**src/rtl/dmem_arbiter.sv**
```systemverilog
// Shares one single-ported byte memory between instruction fetch and MEM-stage load/store.
// Define MISALIGN_CHK_EN to block misaligned accesses and flag them through i_err/d_err.
module dmem_arbiter #(
  parameter int MAX_WAIT = 4,
  parameter int ADDR_W   = 8
) (
  input  logic              clk,
  input  logic              rst,
  input  logic              i_req,
  input  logic [ADDR_W-1:0] i_addr,
  output logic              i_gnt,
  output logic              i_valid,
  output logic [31:0]       i_rdata,
  output logic              i_err,
  input  logic              d_req,
  input  logic              d_we,
  input  logic [2:0]        d_fun3,
  input  logic [ADDR_W-1:0] d_addr,
  input  logic [31:0]       d_wdata,
  output logic              d_gnt,
  output logic              d_valid,
  output logic [31:0]       d_rdata,
  output logic              d_err,
  output logic              mem_read,
  output logic              mem_write,
  output logic [2:0]        mem_fun3,
  output logic [ADDR_W-1:0] mem_addr,
  output logic [31:0]       mem_wdata,
  input  logic [31:0]       mem_rdata
);

  typedef enum logic [1:0] {
    S_IDLE = 2'b00,
    S_D    = 2'b01,
    S_I    = 2'b10
  } state_t;

  localparam logic [3:0] LP_MAX_WAIT = 4'(MAX_WAIT);
  localparam logic [2:0] LP_FUN3_LW  = 3'b010;

  state_t      r_state;
  logic [3:0]  r_wait_cnt;
  logic        r_i_valid;
  logic        r_d_valid;
  logic [31:0] r_i_rdata;
  logic [31:0] r_d_rdata;
  logic        w_i_elig;
  logic        w_d_elig;
  logic        w_i_pri;
  logic        w_i_gnt;
  logic        w_d_gnt;
  logic        w_i_mis;
  logic        w_d_mis;

`ifdef MISALIGN_CHK_EN
  logic r_i_err;
  logic r_d_err;

  function automatic logic f_misaligned(input logic [2:0] fun3, input logic [1:0] addr_lo);
    logic v_mis;
    case (fun3[1:0])
      2'b01:   v_mis = addr_lo[0];
      2'b10:   v_mis = (addr_lo != 2'b00);
      default: v_mis = 1'b0;
    endcase
    return v_mis;
  endfunction

  assign w_d_mis = f_misaligned(d_fun3, d_addr[1:0]);
  assign w_i_mis = f_misaligned(LP_FUN3_LW, i_addr[1:0]);
  assign i_err   = r_i_err;
  assign d_err   = r_d_err;
`else
  assign w_d_mis = 1'b0;
  assign w_i_mis = 1'b0;
  assign i_err   = 1'b0;
  assign d_err   = 1'b0;
`endif

  // A requester sits out its own response cycle so a req that is being dropped is never served twice.
  assign w_d_elig = d_req & (r_state != S_D) & ~rst;
  assign w_i_elig = i_req & (r_state != S_I) & ~rst;
  assign w_i_pri  = (r_wait_cnt == LP_MAX_WAIT);
  assign w_d_gnt  = w_d_elig & ~(w_i_elig & w_i_pri);
  assign w_i_gnt  = w_i_elig & ~w_d_gnt;

  assign i_gnt   = w_i_gnt;
  assign d_gnt   = w_d_gnt;
  assign i_valid = r_i_valid;
  assign d_valid = r_d_valid;
  assign i_rdata = r_i_rdata;
  assign d_rdata = r_d_rdata;

  // Memory pins follow the winning requester; misaligned accesses keep both strobes low.
  always_comb begin
    mem_read  = 1'b0;
    mem_write = 1'b0;
    mem_fun3  = 3'b000;
    mem_addr  = {ADDR_W{1'b0}};
    mem_wdata = 32'h0000_0000;
    if (w_d_gnt) begin
      mem_read  = ~d_we & ~w_d_mis;
      mem_write = d_we & ~w_d_mis;
      mem_fun3  = d_fun3;
      mem_addr  = d_addr;
      mem_wdata = d_wdata;
    end else if (w_i_gnt) begin
      mem_read  = ~w_i_mis;
      mem_write = 1'b0;
      mem_fun3  = LP_FUN3_LW;
      mem_addr  = i_addr;
      mem_wdata = 32'h0000_0000;
    end else begin
      mem_read  = 1'b0;
      mem_write = 1'b0;
    end
  end

  // Grant-tracking FSM, starvation counter and registered responses.
  always_ff @(posedge clk) begin
    if (rst) begin
      r_state    <= S_IDLE;
      r_wait_cnt <= 4'd0;
      r_i_valid  <= 1'b0;
      r_d_valid  <= 1'b0;
      r_i_rdata  <= 32'h0000_0000;
      r_d_rdata  <= 32'h0000_0000;
`ifdef MISALIGN_CHK_EN
      r_i_err    <= 1'b0;
      r_d_err    <= 1'b0;
`endif
    end else begin
      if (w_d_gnt) begin
        r_state <= S_D;
      end else if (w_i_gnt) begin
        r_state <= S_I;
      end else begin
        r_state <= S_IDLE;
      end

      if (w_i_gnt) begin
        r_wait_cnt <= 4'd0;
      end else if (w_i_elig && (r_wait_cnt < LP_MAX_WAIT)) begin
        r_wait_cnt <= r_wait_cnt + 4'd1;
      end

      r_d_valid <= w_d_gnt;
      r_i_valid <= w_i_gnt;

      if (w_d_gnt) begin
        r_d_rdata <= (d_we | w_d_mis) ? 32'h0000_0000 : mem_rdata;
      end
      if (w_i_gnt) begin
        r_i_rdata <= w_i_mis ? 32'h0000_0000 : mem_rdata;
      end
`ifdef MISALIGN_CHK_EN
      if (w_d_gnt) begin
        r_d_err <= w_d_mis;
      end
      if (w_i_gnt) begin
        r_i_err <= w_i_mis;
      end
`endif
    end
  end

endmodule

```
**config.mk**
```make
export PLATFORM = asap7
export DESIGN_NAME = dmem_arbiter
export DESIGN_NICKNAME = d
export VERILOG_FILES = /design/src/rtl/dmem_arbiter.sv
export SDC_FILE = /design/constraint.sdc
export NUM_CORES = 1
export LEC_CHECK = 0
export ABC_CLOCK_PERIOD_IN_PS = 320
export BUFFER_PORTS_ARGS = -buffer_cell BUFx2_ASAP7_75t_R
export CORE_MARGIN = 2.5
export CORE_UTILIZATION = 45
export CORNER = TC
export CTS_BUF_LIST = BUFx4_ASAP7_75t_R
export CTS_CLUSTER_SIZE = 25
export DETAILED_ROUTE_END_ITERATION = 8
export GPL_TIMING_DRIVEN = 0
export HOLD_SLACK_MARGIN = 8.0
export PLACE_DENSITY = 0.77
export SYNTH_ARGS = -nofsm -noshare
export SYNTH_HDL_FRONTEND = slang
export SYNTH_SLANG_ARGS = --single-unit
```
**constraint.sdc**
```tcl
# times in ps, capacitances in fF
create_clock -name clk -period 320 [get_ports clk]
set_input_delay 16 -clock clk [delete_from_list [all_inputs] [get_ports clk]]
set_output_delay 16 -clock clk [all_outputs]
set_load 5 [all_outputs]
```
==> results of run 1 <==
[timing repair]
item,CTS,global route
pin swaps,4,18
hold endpoints to repair,36,0
cloned,3,1
endpoints found under the setup margin,47,45
resized for setup,50,91
setup buffers,10,12
hold buffers,34,0
[Yosys cell counts]
cell type / count / area, sq um
NOR2x1: 63 / 5.511
AO22x2: 4 / 0.5832
BUFx3: 8 / 0.6998
OA211x2: 66 / 7.698
AO21x1: 68 / 5.949
INVx1: 78 / 3.412
AND3x1: 4 / 0.3499
OR4x1: 2 / 0.2041
OAI21x1: 1 / 0.1166
NAND2x1: 2 / 0.1750
AO21x2: 1 / 0.1021
AND2x2: 58 / 5.074
AOI211x1: 1 / 0.1750
DFFHQNx1: 71 / 20.70
AND2x4: 9 / 1.312
INVx2: 2 / 0.1166
BUFx6f: 2 / 0.2916
AO211x2: 2 / 0.4666
AND4x1: 3 / 0.3062
BUFx2: 31 / 2.260
INVx5: 1 / 0.1021
TIELOx1: 1 / 0.04374
AO22x1: 4 / 0.5249
BUFx12f: 2 / 0.5249
[power breakdown]
group / switching, mW / internal [mW] / leakage, nW / total, mW
registers: 0.0113 / 0.283 / 15.9 / 0.294
clock network: 0.103 / 0.0606 / 1.74 / 0.163
logic: 0.108 / 0.101 / 73.8 / 0.209
total: 0.222 / 0.444 / 91.4 / 0.666
[metal layers]
layer	share of wire (%)	GRT usage, %
M7	0	0
M6	0	0
M5	8.7	4.628
M4	11	4.151
M3	46	15.66
M2	34	15.12
[worst register-to-register path, delay by kind of cell, from the launching register on]
| family | cells | stage delay, ps |
|---|---|---|
| buf+inv | 5 | 124 |
| simple gates | 1 | 43 |
| flops | 1 | 59 |
| compound gates | 2 | 56 |
[worst paths after layout]
path	end	depth (start not counted)
max reg2reg	i_rdata[15]$_SDFFE_PP0P_	8
min reg2reg	i_rdata[31]$_SDFFE_PP0P_	1
max	mem_addr[0]	7
min	i_rdata[31]$_SDFFE_PP0P_	5
[final cells by class]
| cell class | count | share of cell area (%) |
|---|---|---|
| Inverter | 81 | 4.375 |
| Tie cell | 2 | 0.1046 |
| Timing Repair Buffer | 259 | 26.30 |
| Tap cell | 80 | 2.789 |
| Clock buffer | 9 | 1.098 |
| Multi-Input combinational cell | 288 | 35.33 |
| Clock inverter | 7 | 0.6972 |
| Timing Repair inverter | 1 | 0.06972 |
| Sequential cell | 71 | 24.75 |
| Buffer | 42 | 4.480 |
[sequential cells by signal (all words and copies together), names as in the netlist]
signal and flops:
d_valid 1, d_rdata 32, r_state 1, r_wait_cnt 4, i_valid 1, i_rdata 32
[cells by family after synthesis]
group	count (synthesis)	synth area share, %
buffers and inverters	124	13.06
AOI/OAI and AO/OA	147	27.54
and+or+nand+nor	141	22.81
DFF	71	36.51
other	1	0.07714
[cells in the final DEF, fill, tap and decap left out]
cell,synthesis,layout
INVx1,78,76
BUFx3,8,38
AND4x1,3,2
AND2x2,58,42
AND2x4,9,25
OR4x1,2,2
INVx3,0,1
AO21x2,1,1
INVx6,0,1
NAND2x1,2,2
NOR2x1,63,63
TIELOx1,1,2
AO22x2,4,8
AO211x2,2,2
AOI211x1,1,1
BUFx4f,0,4
BUFx4,0,9
AND3x1,4,4
AO21x1,68,68
INVx5,1,2
AND4x2,0,1
BUFx6f,2,37
INVx4,0,2
BUFx12f,2,2
DFFHQNx1,71,71
OA211x2,66,66
BUFx2,31,220
OAI21x1,1,1
INVx2,2,7
==> impl_metrics.csv, run 1 <==
group,metric,value,unit
worst_setup_path,setup.reg_to_reg.worst_slack,34,ps
clock_tree,clock_path_buffers,2,
floorplan,dieArea,263.3,sq um
worst_setup_path,slowest_delay,59,ps
grt,global_route_total_overflow,0,
clock_tree,cts_max_level,3,
layout,areaGrowthSynthToFinish,47.52,%
sta,timing.clock.skew,4.461,ps
sta,fmaxAchievable,3.110,GHz
floorplan,placement_rows,40,
synth,number_of_storage_elements_in_the_synthesis_netlist,71,
grt,first_global_vias,5038,
layout,post-route-util,69.29,%
floorplan,floorplan_core_area,120.7,sq um
worst_setup_path,critPathSlowestCell,"DFFHQNx1",
drt,wl,1.914,mm
worst_setup_path,worst-path-max-fanout,8,
sta,rsz0062_at_grt,"yes",
drt,detail_route.drc_violations,0,
power,power-per-cell-area,7962,nW/um^2
worst_setup_path,timing.critical_path.required,304,ps
power,total_power,0.6660,mW
worst_hold_path,holdCritStartpoint,"mem_rdata[31]",
synth,synth.cell_area,56.70,sq um
grt,grt_pass1_wl,2.694,mm
synth,synth-seq-area-share,36.51,%
sta,period_share,100.5,%
layout,count_of_fill_cells_added_during_filler_insertion,647,
power,vdd_ir_drop_max,5577,uV
sta,report.final.hold_viol_count,0,
layout,layout.nets,843,
worst_hold_path,hold_class,"in -> reg",
clock_tree,clkSlewWorstSetupHoldPaths,25,ps
layout,final_cell_count_no_fill,840,
floorplan,floorplan.initialDensity,46.97,%
sta,post-route-worst-setup-slack,-1.508,ps
worst_setup_path,critical_path.endpoint_type,"output pin",
drt,first_pass_iteration_count_of_the_detailed_router,3,
job,number_of_max_cap_violations,0,
placement,placement.setup.worst_slack,31.68,ps
drt,detailroute.wirelength.m3,882,um
worst_setup_path,timing.rr.start,"r_wait_cnt[2]$_SDFFE_PP0P_",
floorplan,floorplan.io_pins,203,
status,violations,"setup timing",
clock_tree,cts_buffers,9,
drt,drt.antenna.violating_nets,0,
layout,design_area,83.65,sq um
synth,postSynthCellCount,484,
synth,synthesized_area_per_cell,0.1172,sq um
worst_setup_path,cpLargestDelayFamily,"buffers and inverters",
worst_setup_path,cp_data_arrival_time,306,ps
drt,via_per_inst,6.238,
placement,gp_congestion,0.5585,
sta,final_critical_path_time_including_i_o_delays_and_setup,321.5,ps
worst_setup_path,critPathLaunch,"r_wait_cnt[2]$_SDFFE_PP0P_",
placement,placedInstanceArea,73.66,sq um
drt,route.layer.m2.wl,643,um
synth,distinct_cells_synth,24,
sta,finalSetupViolCount,2,
layout,area_of_all_sequential_standard_cells,20.70,sq um
worst_setup_path,crit_buf_inv,4,
drt,routed_wire_length_per_instance,2.279,um
clock_tree,clk_latency,64,ps
sta,tightestPinTransition,62.85,ps
floorplan,chipHeight,16.23,um
status,run_status,"finished with violations",
clock_tree,cts_sinks,71,
drt,wl_m4,220,um
grt,grt_max_degree,14,
worst_setup_path,path_cells,"INVx1 > AND4x2 > AO21x2 > INVx5 > BUFx3 > AO22x2 > BUFx4f",
sta,slew_viol_final,0,
layout,post_route_cells_drive_above_1_share,61.58,%
sta,timing.setup.tns,-2.714,ps
placement,dp.final_hpwl,1.475,mm
clock_tree,cts_tree,"built",
synth,synth_warnings,1,
worst_setup_path,timing.setup.critical_path_class,"reg -> out",
layout,multiInputGateArea,29.55,sq um
placement,dp_cells,765,
floorplan,die_w,16.23,um
worst_setup_path,worst_setup_path_start_kind,"flip-flop",
sta,finalHoldWorstSlack,11.22,ps
grt,grt_use_total,8.049,%
clock_tree,root_buffer,"BUFx4",
placement,io_buffer_count,200,
drt,routed-via-count,5240,
power,power.leakage,91.37,nW
drt,dr.first_iter.drc_count,119,
sta,relSlewSlack,80.36,%
layout,num_antenna_cells,0,
Note: power is estimated with default switching activity, not from simulation.
==> run 2, diff against run 1 <==
Settings changed: PLACE_DENSITY 0.77 to 0.83.
==> run 2 against run 1 <==
  * Clock skew up 0.20 ps
  * Global-route usage hardly changed
  * Core utilization decreased by 0.79 points
  * The run still ends with setup timing unresolved
  * Via count grew 0.36%
  * Combinational power shrank 2%
  * Cell count is 0.71% lower
  * Largest power group unchanged
==> impl_metrics.csv, run 2 (synthesis gave the netlist of run 1 again) <==
group,metric,value,unit
worst_setup_path,critPathSlowestCell,"DFFHQNx1",
power,vdd_ir_drop_max,5953,uV
grt,grt_max_degree,13,
grt,grt_pass1_wl,2.695,mm
clock_tree,clock_path_buffers,2,
layout,multiInputGateArea,29.38,sq um
sta,finalHoldWorstSlack,10.55,ps
floorplan,floorplan.initialDensity,46.97,%
worst_hold_path,min_delay_path_depth,5,
floorplan,die_w,16.23,um
drt,drt.antenna.violating_nets,0,
sta,timing.setup.tns,-191.2,ps
power,power.leakage,89.61,nW
drt,detailroute.wirelength.m3,818,um
placement,gp_congestion,0.5606,
drt,via_per_inst,6.306,
placement,dp.final_hpwl,1.461,mm
grt,grt_use_total,8.054,%
job,number_of_max_cap_violations,0,
worst_setup_path,timing.rr.start,"r_wait_cnt[3]$_SDFFE_PP0P_",
status,run_status,"finished with violations",
drt,routed_wire_length_per_instance,2.231,um
layout,count_of_fill_cells_added_during_filler_insertion,585,
worst_setup_path,worst_setup_path_start_kind,"flip-flop",
sta,rsz0062_at_grt,"yes",
worst_setup_path,rr_endpoint,"i_rdata[21]$_SDFFE_PP0P_",
sta,finalSetupViolCount,43,
sta,relSlewSlack,80.43,%
clock_tree,cts_tree,"built",
worst_setup_path,cp_data_arrival_time,313,ps
clock_tree,cts_max_level,3,
worst_setup_path,worst-r2r-cell-count,7,
clock_tree,root_buffer,"BUFx4",
floorplan,chipHeight,16.23,um
layout,layout.nets,837,
floorplan,dieArea,263.3,sq um
worst_setup_path,setup.reg_to_reg.worst_slack,56,ps
clock_tree,clk_latency,63,ps
floorplan,floorplan.io_pins,203,
layout,commonest_non_fill_non_tap_cell_in_the_layout,"BUFx2",
grt,global_route_total_overflow,0,
drt,wl,1.861,mm
worst_setup_path,worst-path-max-fanout,8,
drt,routed-via-count,5259,
grt,first_global_vias,4907,
layout,final_cell_mix,"BUFx2, INVx1, DFFHQNx1",
sta,final_critical_path_time_including_i_o_delays_and_setup,328.9,ps
power,power-per-cell-area,7971,nW/um^2
layout,num_antenna_cells,0,
clock_tree,cts_buffers,9,
sta,period_share,102.8,%
placement,io_buffer_count,200,
sta,report.final.hold_viol_count,0,
drt,wl_m4,247,um
sta,fmaxAchievable,3.040,GHz
worst_setup_path,timing.setup.critical_path_class,"reg -> out",
drt,detail_route.drc_violations,0,
clock_tree,clkSlewWorstSetupHoldPaths,26,ps
layout,post_route_cells_drive_above_1_share,60.61,%
worst_hold_path,hold_class,"in -> reg",
worst_hold_path,hold_path_endpoint,"i_rdata[31]$_SDFFE_PP0P_",
sta,slew_viol_final,0,
sta,timing.clock.skew,4.665,ps
floorplan,placement_rows,40,
worst_hold_path,holdCritStartpoint,"mem_rdata[31]",
clock_tree,cts_sinks,71,
drt,route.layer.m2.wl,660,um
worst_setup_path,timing.critical_path.required,304,ps
sta,tightestPinTransition,62.64,ps
status,violations,"setup timing",
floorplan,floorplan_core_area,120.7,sq um
sta,post-route-worst-setup-slack,-8.944,ps
drt,dr.first_iter.drc_count,100,
layout,area_of_all_sequential_standard_cells,20.70,sq um
worst_setup_path,critical_path.endpoint_type,"output pin",
worst_setup_path,path_cells,"BUFx3 > AND4x2 > AO21x2 > INVx5 > BUFx12f > AO22x2 > BUFx6f",
drt,first_pass_iteration_count_of_the_detailed_router,3,
worst_setup_path,slowest_delay,64,ps
layout,areaGrowthSynthToFinish,45.85,%
==> run 2: where the power goes <==
part | internal [mW] | switching (mW)
Sequential | 0.283 | 0.0114
Clock | 0.0634 | 0.0973
Combinational | 0.0975 | 0.107
Total | 0.444 | 0.215
==> run 2: layout make-up <==
type,instances,area share (%)
inverters,81,4.408
flip-flops and latches,71,25.04
well taps,80,2.821
repair buffers,253,25.67
repair inverters,1,0.1234
clock buffers,10,1.234
plain buffers,42,4.531
clock inverters,6,0.5465
tie cells,2,0.1058
multi-input cells,288,35.53
==> run 2: critical path, delay by kind of cell (launching register included) <==
kind | cells | cell delay [ps]
buffers and inverters | 4 | 86
flip-flops | 1 | 64
AO/OA/AOI/OAI | 2 | 59
AND/OR/NAND/NOR | 1 | 36
==> run 2: worst max-delay path by stage <==
stage                                     startpoint             to  slack [ps]  depth (start not counted)
after floorplan                   d_valid$_SDFF_PP0_    mem_addr[3]          55                          7
after global placement    r_wait_cnt[2]$_SDFFE_PP0P_    mem_addr[3]          35                          7
after detailed placement          d_valid$_SDFF_PP0_  mem_wdata[21]          33                          8
after CTS                 r_wait_cnt[3]$_SDFFE_PP0P_    mem_addr[5]          -1                          7
after global routing      r_wait_cnt[3]$_SDFFE_PP0P_   mem_wdata[9]         -17                          7
final                     r_wait_cnt[3]$_SDFFE_PP0P_    mem_addr[4]          -9                          7
==> run 2: layer usage <==
layer | share of wire, % | global-route usage, %
M2 | 35 | 16.09
M3 | 44 | 15.47
M4 | 13 | 4.151
M5 | 7.2 | 3.773
M6 | 0 | 0
M7 | 0 | 0
==> run 2: what timing repair did <==
action | in CTS | in global routing
hold buffers | 34 | 0
gates resized for setup | 58 | 70
endpoints found under the setup margin | 47 | 45
hold endpoints to repair | 36 | 0
pin swaps | 7 | 5
setup buffers | 12 | 4
gates cloned | 4 | 0
==> run 2: stage by stage <==
step	instance area (sq um)	total power [mW]	setup WS [ps]	instances	utilization (%)
after detailed placement	73.66	0.4854	32.90	765	61.01
after global placement	73.66	0.4839	34.71	765	61.01
after global routing	82.70	0.6773	-16.70	834	68.50
final	82.70	0.6592	-8.944	834	68.50
after CTS	79.97	0.6529	-1.274	830	66.24
after floorplan	56.75	0.4267	54.73	485	-
==> run 3, diff against run 2 <==
--- a/constraint.sdc
+++ b/constraint.sdc
@@ -4,2 +4,2 @@
 set_output_delay 16 -clock clk [all_outputs]
-set_load 5 [all_outputs]
+set_load 10 [all_outputs]
==> run 3 against run 2 <==
  * The run still ends with setup timing unresolved
  * Wire length increased by 7.5%
  * Sequential share of layout area decreased by 0.96 points
  * Clock-buffer cell count unchanged
  * Setup slack improved by 7.5 ps
  * Die area unchanged
  * Critical path depth unchanged
  * Register-to-register slack got worse by 12 ps
  * Cell area increased by 4.0%
  * Largest cell class unchanged
==> impl_metrics.csv, run 3 (synthesis gave the netlist of run 1 again) <==
group,metric,value,unit
power,vdd_ir_drop_max,6346,uV
grt,first_global_vias,5014,
power,power.leakage,98.59,nW
layout,design_area,85.99,sq um
worst_setup_path,setup.reg_to_reg.worst_slack,44,ps
layout,final_cell_count_no_fill,839,
placement,placedInstanceArea,73.66,sq um
floorplan,chipHeight,16.23,um
worst_setup_path,rr_endpoint,"i_rdata[21]$_SDFFE_PP0P_",
drt,drt.antenna.violating_nets,0,
drt,wl,2.001,mm
drt,routed-via-count,5358,
sta,finalSetupViolCount,7,
clock_tree,cts_buffers,9,
clock_tree,cts_max_level,3,
floorplan,floorplan.io_pins,203,
status,violations,"setup timing",
grt,grt_max_degree,13,
sta,post-route-worst-setup-slack,-1.396,ps
sta,period_share,100.4,%
sta,timing.clock.skew,4.777,ps
layout,commonest_non_fill_non_tap_cell_in_the_layout,"BUFx2",
clock_tree,cts_sinks,71,
worst_setup_path,critPathSlowestCell,"DFFHQNx1",
placement,placement.setup.worst_slack,22.57,ps
layout,num_antenna_cells,0,
layout,final_cell_mix,"BUFx2, INVx1, DFFHQNx1",
sta,slew_viol_final,0,
sta,tightestPinTransition,62.91,ps
drt,routed_wire_length_per_instance,2.385,um
worst_setup_path,worst_setup_path_start_kind,"flip-flop",
worst_setup_path,critical_path.endpoint_type,"output pin",
drt,via_per_inst,6.386,
clock_tree,clk_latency,63,ps
floorplan,placement_rows,40,
floorplan,floorplan_core_area,120.7,sq um
sta,final_critical_path_time_including_i_o_delays_and_setup,321.4,ps
worst_setup_path,path_cells,"BUFx3 > AND4x2 > AO21x2 > INVx5 > BUFx12f > AO22x2 > BUFx6f",
sta,report.final.hold_viol_count,0,
floorplan,die_w,16.23,um
sta,rsz0062_at_grt,"yes",
floorplan,dieArea,263.3,sq um
worst_setup_path,timing.setup.critical_path_class,"reg -> out",
placement,io_buffer_count,200,
worst_setup_path,cp_data_arrival_time,305,ps
clock_tree,clock_path_buffers,2,
worst_setup_path,timing.rr.start,"r_wait_cnt[3]$_SDFFE_PP0P_",
grt,grt_pass1_wl,2.775,mm
worst_setup_path,worst-r2r-cell-count,8,
placement,gp_congestion,0.5606,
worst_setup_path,worst-path-max-fanout,8,
placement,dp.final_hpwl,1.461,mm
layout,layout.nets,842,
worst_setup_path,timing.critical_path.required,304,ps
drt,detail_route.drc_violations,0,
status,run_status,"finished with violations",
layout,areaGrowthSynthToFinish,51.66,%
grt,grt_use_total,8.317,%
clock_tree,cts_tree,"built",
placement,dp_cells,765,
worst_hold_path,holdCritStartpoint,"mem_rdata[31]",
drt,dr.first_iter.drc_count,124,
worst_setup_path,slowest_delay,59,ps
power,power-per-cell-area,8362,nW/um^2
job,number_of_max_cap_violations,0,
grt,global_route_total_overflow,0,
worst_hold_path,min_delay_path_depth,5,
sta,fmaxAchievable,3.111,GHz
worst_hold_path,hold_path_endpoint,"i_rdata[31]$_SDFFE_PP0P_",
sta,relSlewSlack,80.34,%
clock_tree,clkSlewWorstSetupHoldPaths,25,ps
floorplan,floorplan.initialDensity,46.97,%
worst_hold_path,hold_class,"in -> reg",
clock_tree,root_buffer,"BUFx4",
layout,post_route_cells_drive_above_1_share,61.53,%
drt,first_pass_iteration_count_of_the_detailed_router,4,
## run 3: through the flow
step                power (mW)  utilization, %  setup TNS [ps]  hold WS, ps
finish                  0.7191           71.23          -7.071        10.45
detailed placement      0.5327           61.01               0        54.19
global route            0.7375           71.23          -301.7        9.925
CTS                     0.7084           68.29               0        9.663
floorplan               0.4739               -               0        25.79
global placement        0.5312           61.01               0        52.00
## run 3: worst max-delay path by stage
| stage | start | slack, ps | to | cells after the start |
|---|---|---|---|---|
| after CTS | r_wait_cnt[3]$_SDFFE_PP0P_ | 0.5 | mem_addr[5] | 7 |
| after global routing | r_wait_cnt[3]$_SDFFE_PP0P_ | -11 | mem_wdata[9] | 7 |
| final | r_wait_cnt[3]$_SDFFE_PP0P_ | -1 | mem_addr[6] | 7 |
| after global placement | d_valid$_SDFF_PP0_ | 26 | mem_wdata[20] | 8 |
| after floorplan | d_valid$_SDFF_PP0_ | 28 | mem_addr[0] | 6 |
| after detailed placement | d_valid$_SDFF_PP0_ | 23 | mem_wdata[21] | 8 |
## run 3: routing by layer
layer  track usage [%]  part of all wire, %  vias up  routed length (um)
M4               4.746                   14      121                 282
M6                   0                    0        0                   0
M1                   -                    -     2106                   -
M2               15.84                   32     2686                 649
M7                   0                    0        -                   0
M5               3.681                  7.3        0                 147
M3               16.46                   46      445                 922
## run 3: critical path: cells and delay by family, from the launching register on
family	cells	cell delay, ps
compound gates	2	58
buf+inv	4	86
flops	1	59
simple gates	1	35
## run 3: repair_timing
action	in CTS	in global routing
cloned	3	2
setup buffers	16	4
pin swaps	5	2
setup endpoints to repair	47	45
endpoints found under the hold margin	36	0
gates resized for setup	134	41
hold buffers	34	0
## run 3: report_power, final
| part | leakage, nW | internal (mW) | total, mW | switching [mW] |
|---|---|---|---|---|
| Clock | 1.68 | 0.0634 | 0.160 | 0.0970 |
| Combinational | 81.0 | 0.107 | 0.265 | 0.157 |
| Sequential | 15.9 | 0.283 | 0.294 | 0.0114 |
## run 3: area by class of cell
cell class | count | area, sq um
buffer | 42 | 3.747
clock buffer | 10 | 1.021
clock inverter | 6 | 0.4520
fill | 562 | 34.73
inverter | 81 | 3.660
multi-input combinational | 288 | 29.20
sequential | 71 | 20.70
tap | 80 | 2.333
tie | 2 | 0.08748
timing repair buffer | 258 | 24.73
timing repair inverter | 1 | 0.05832
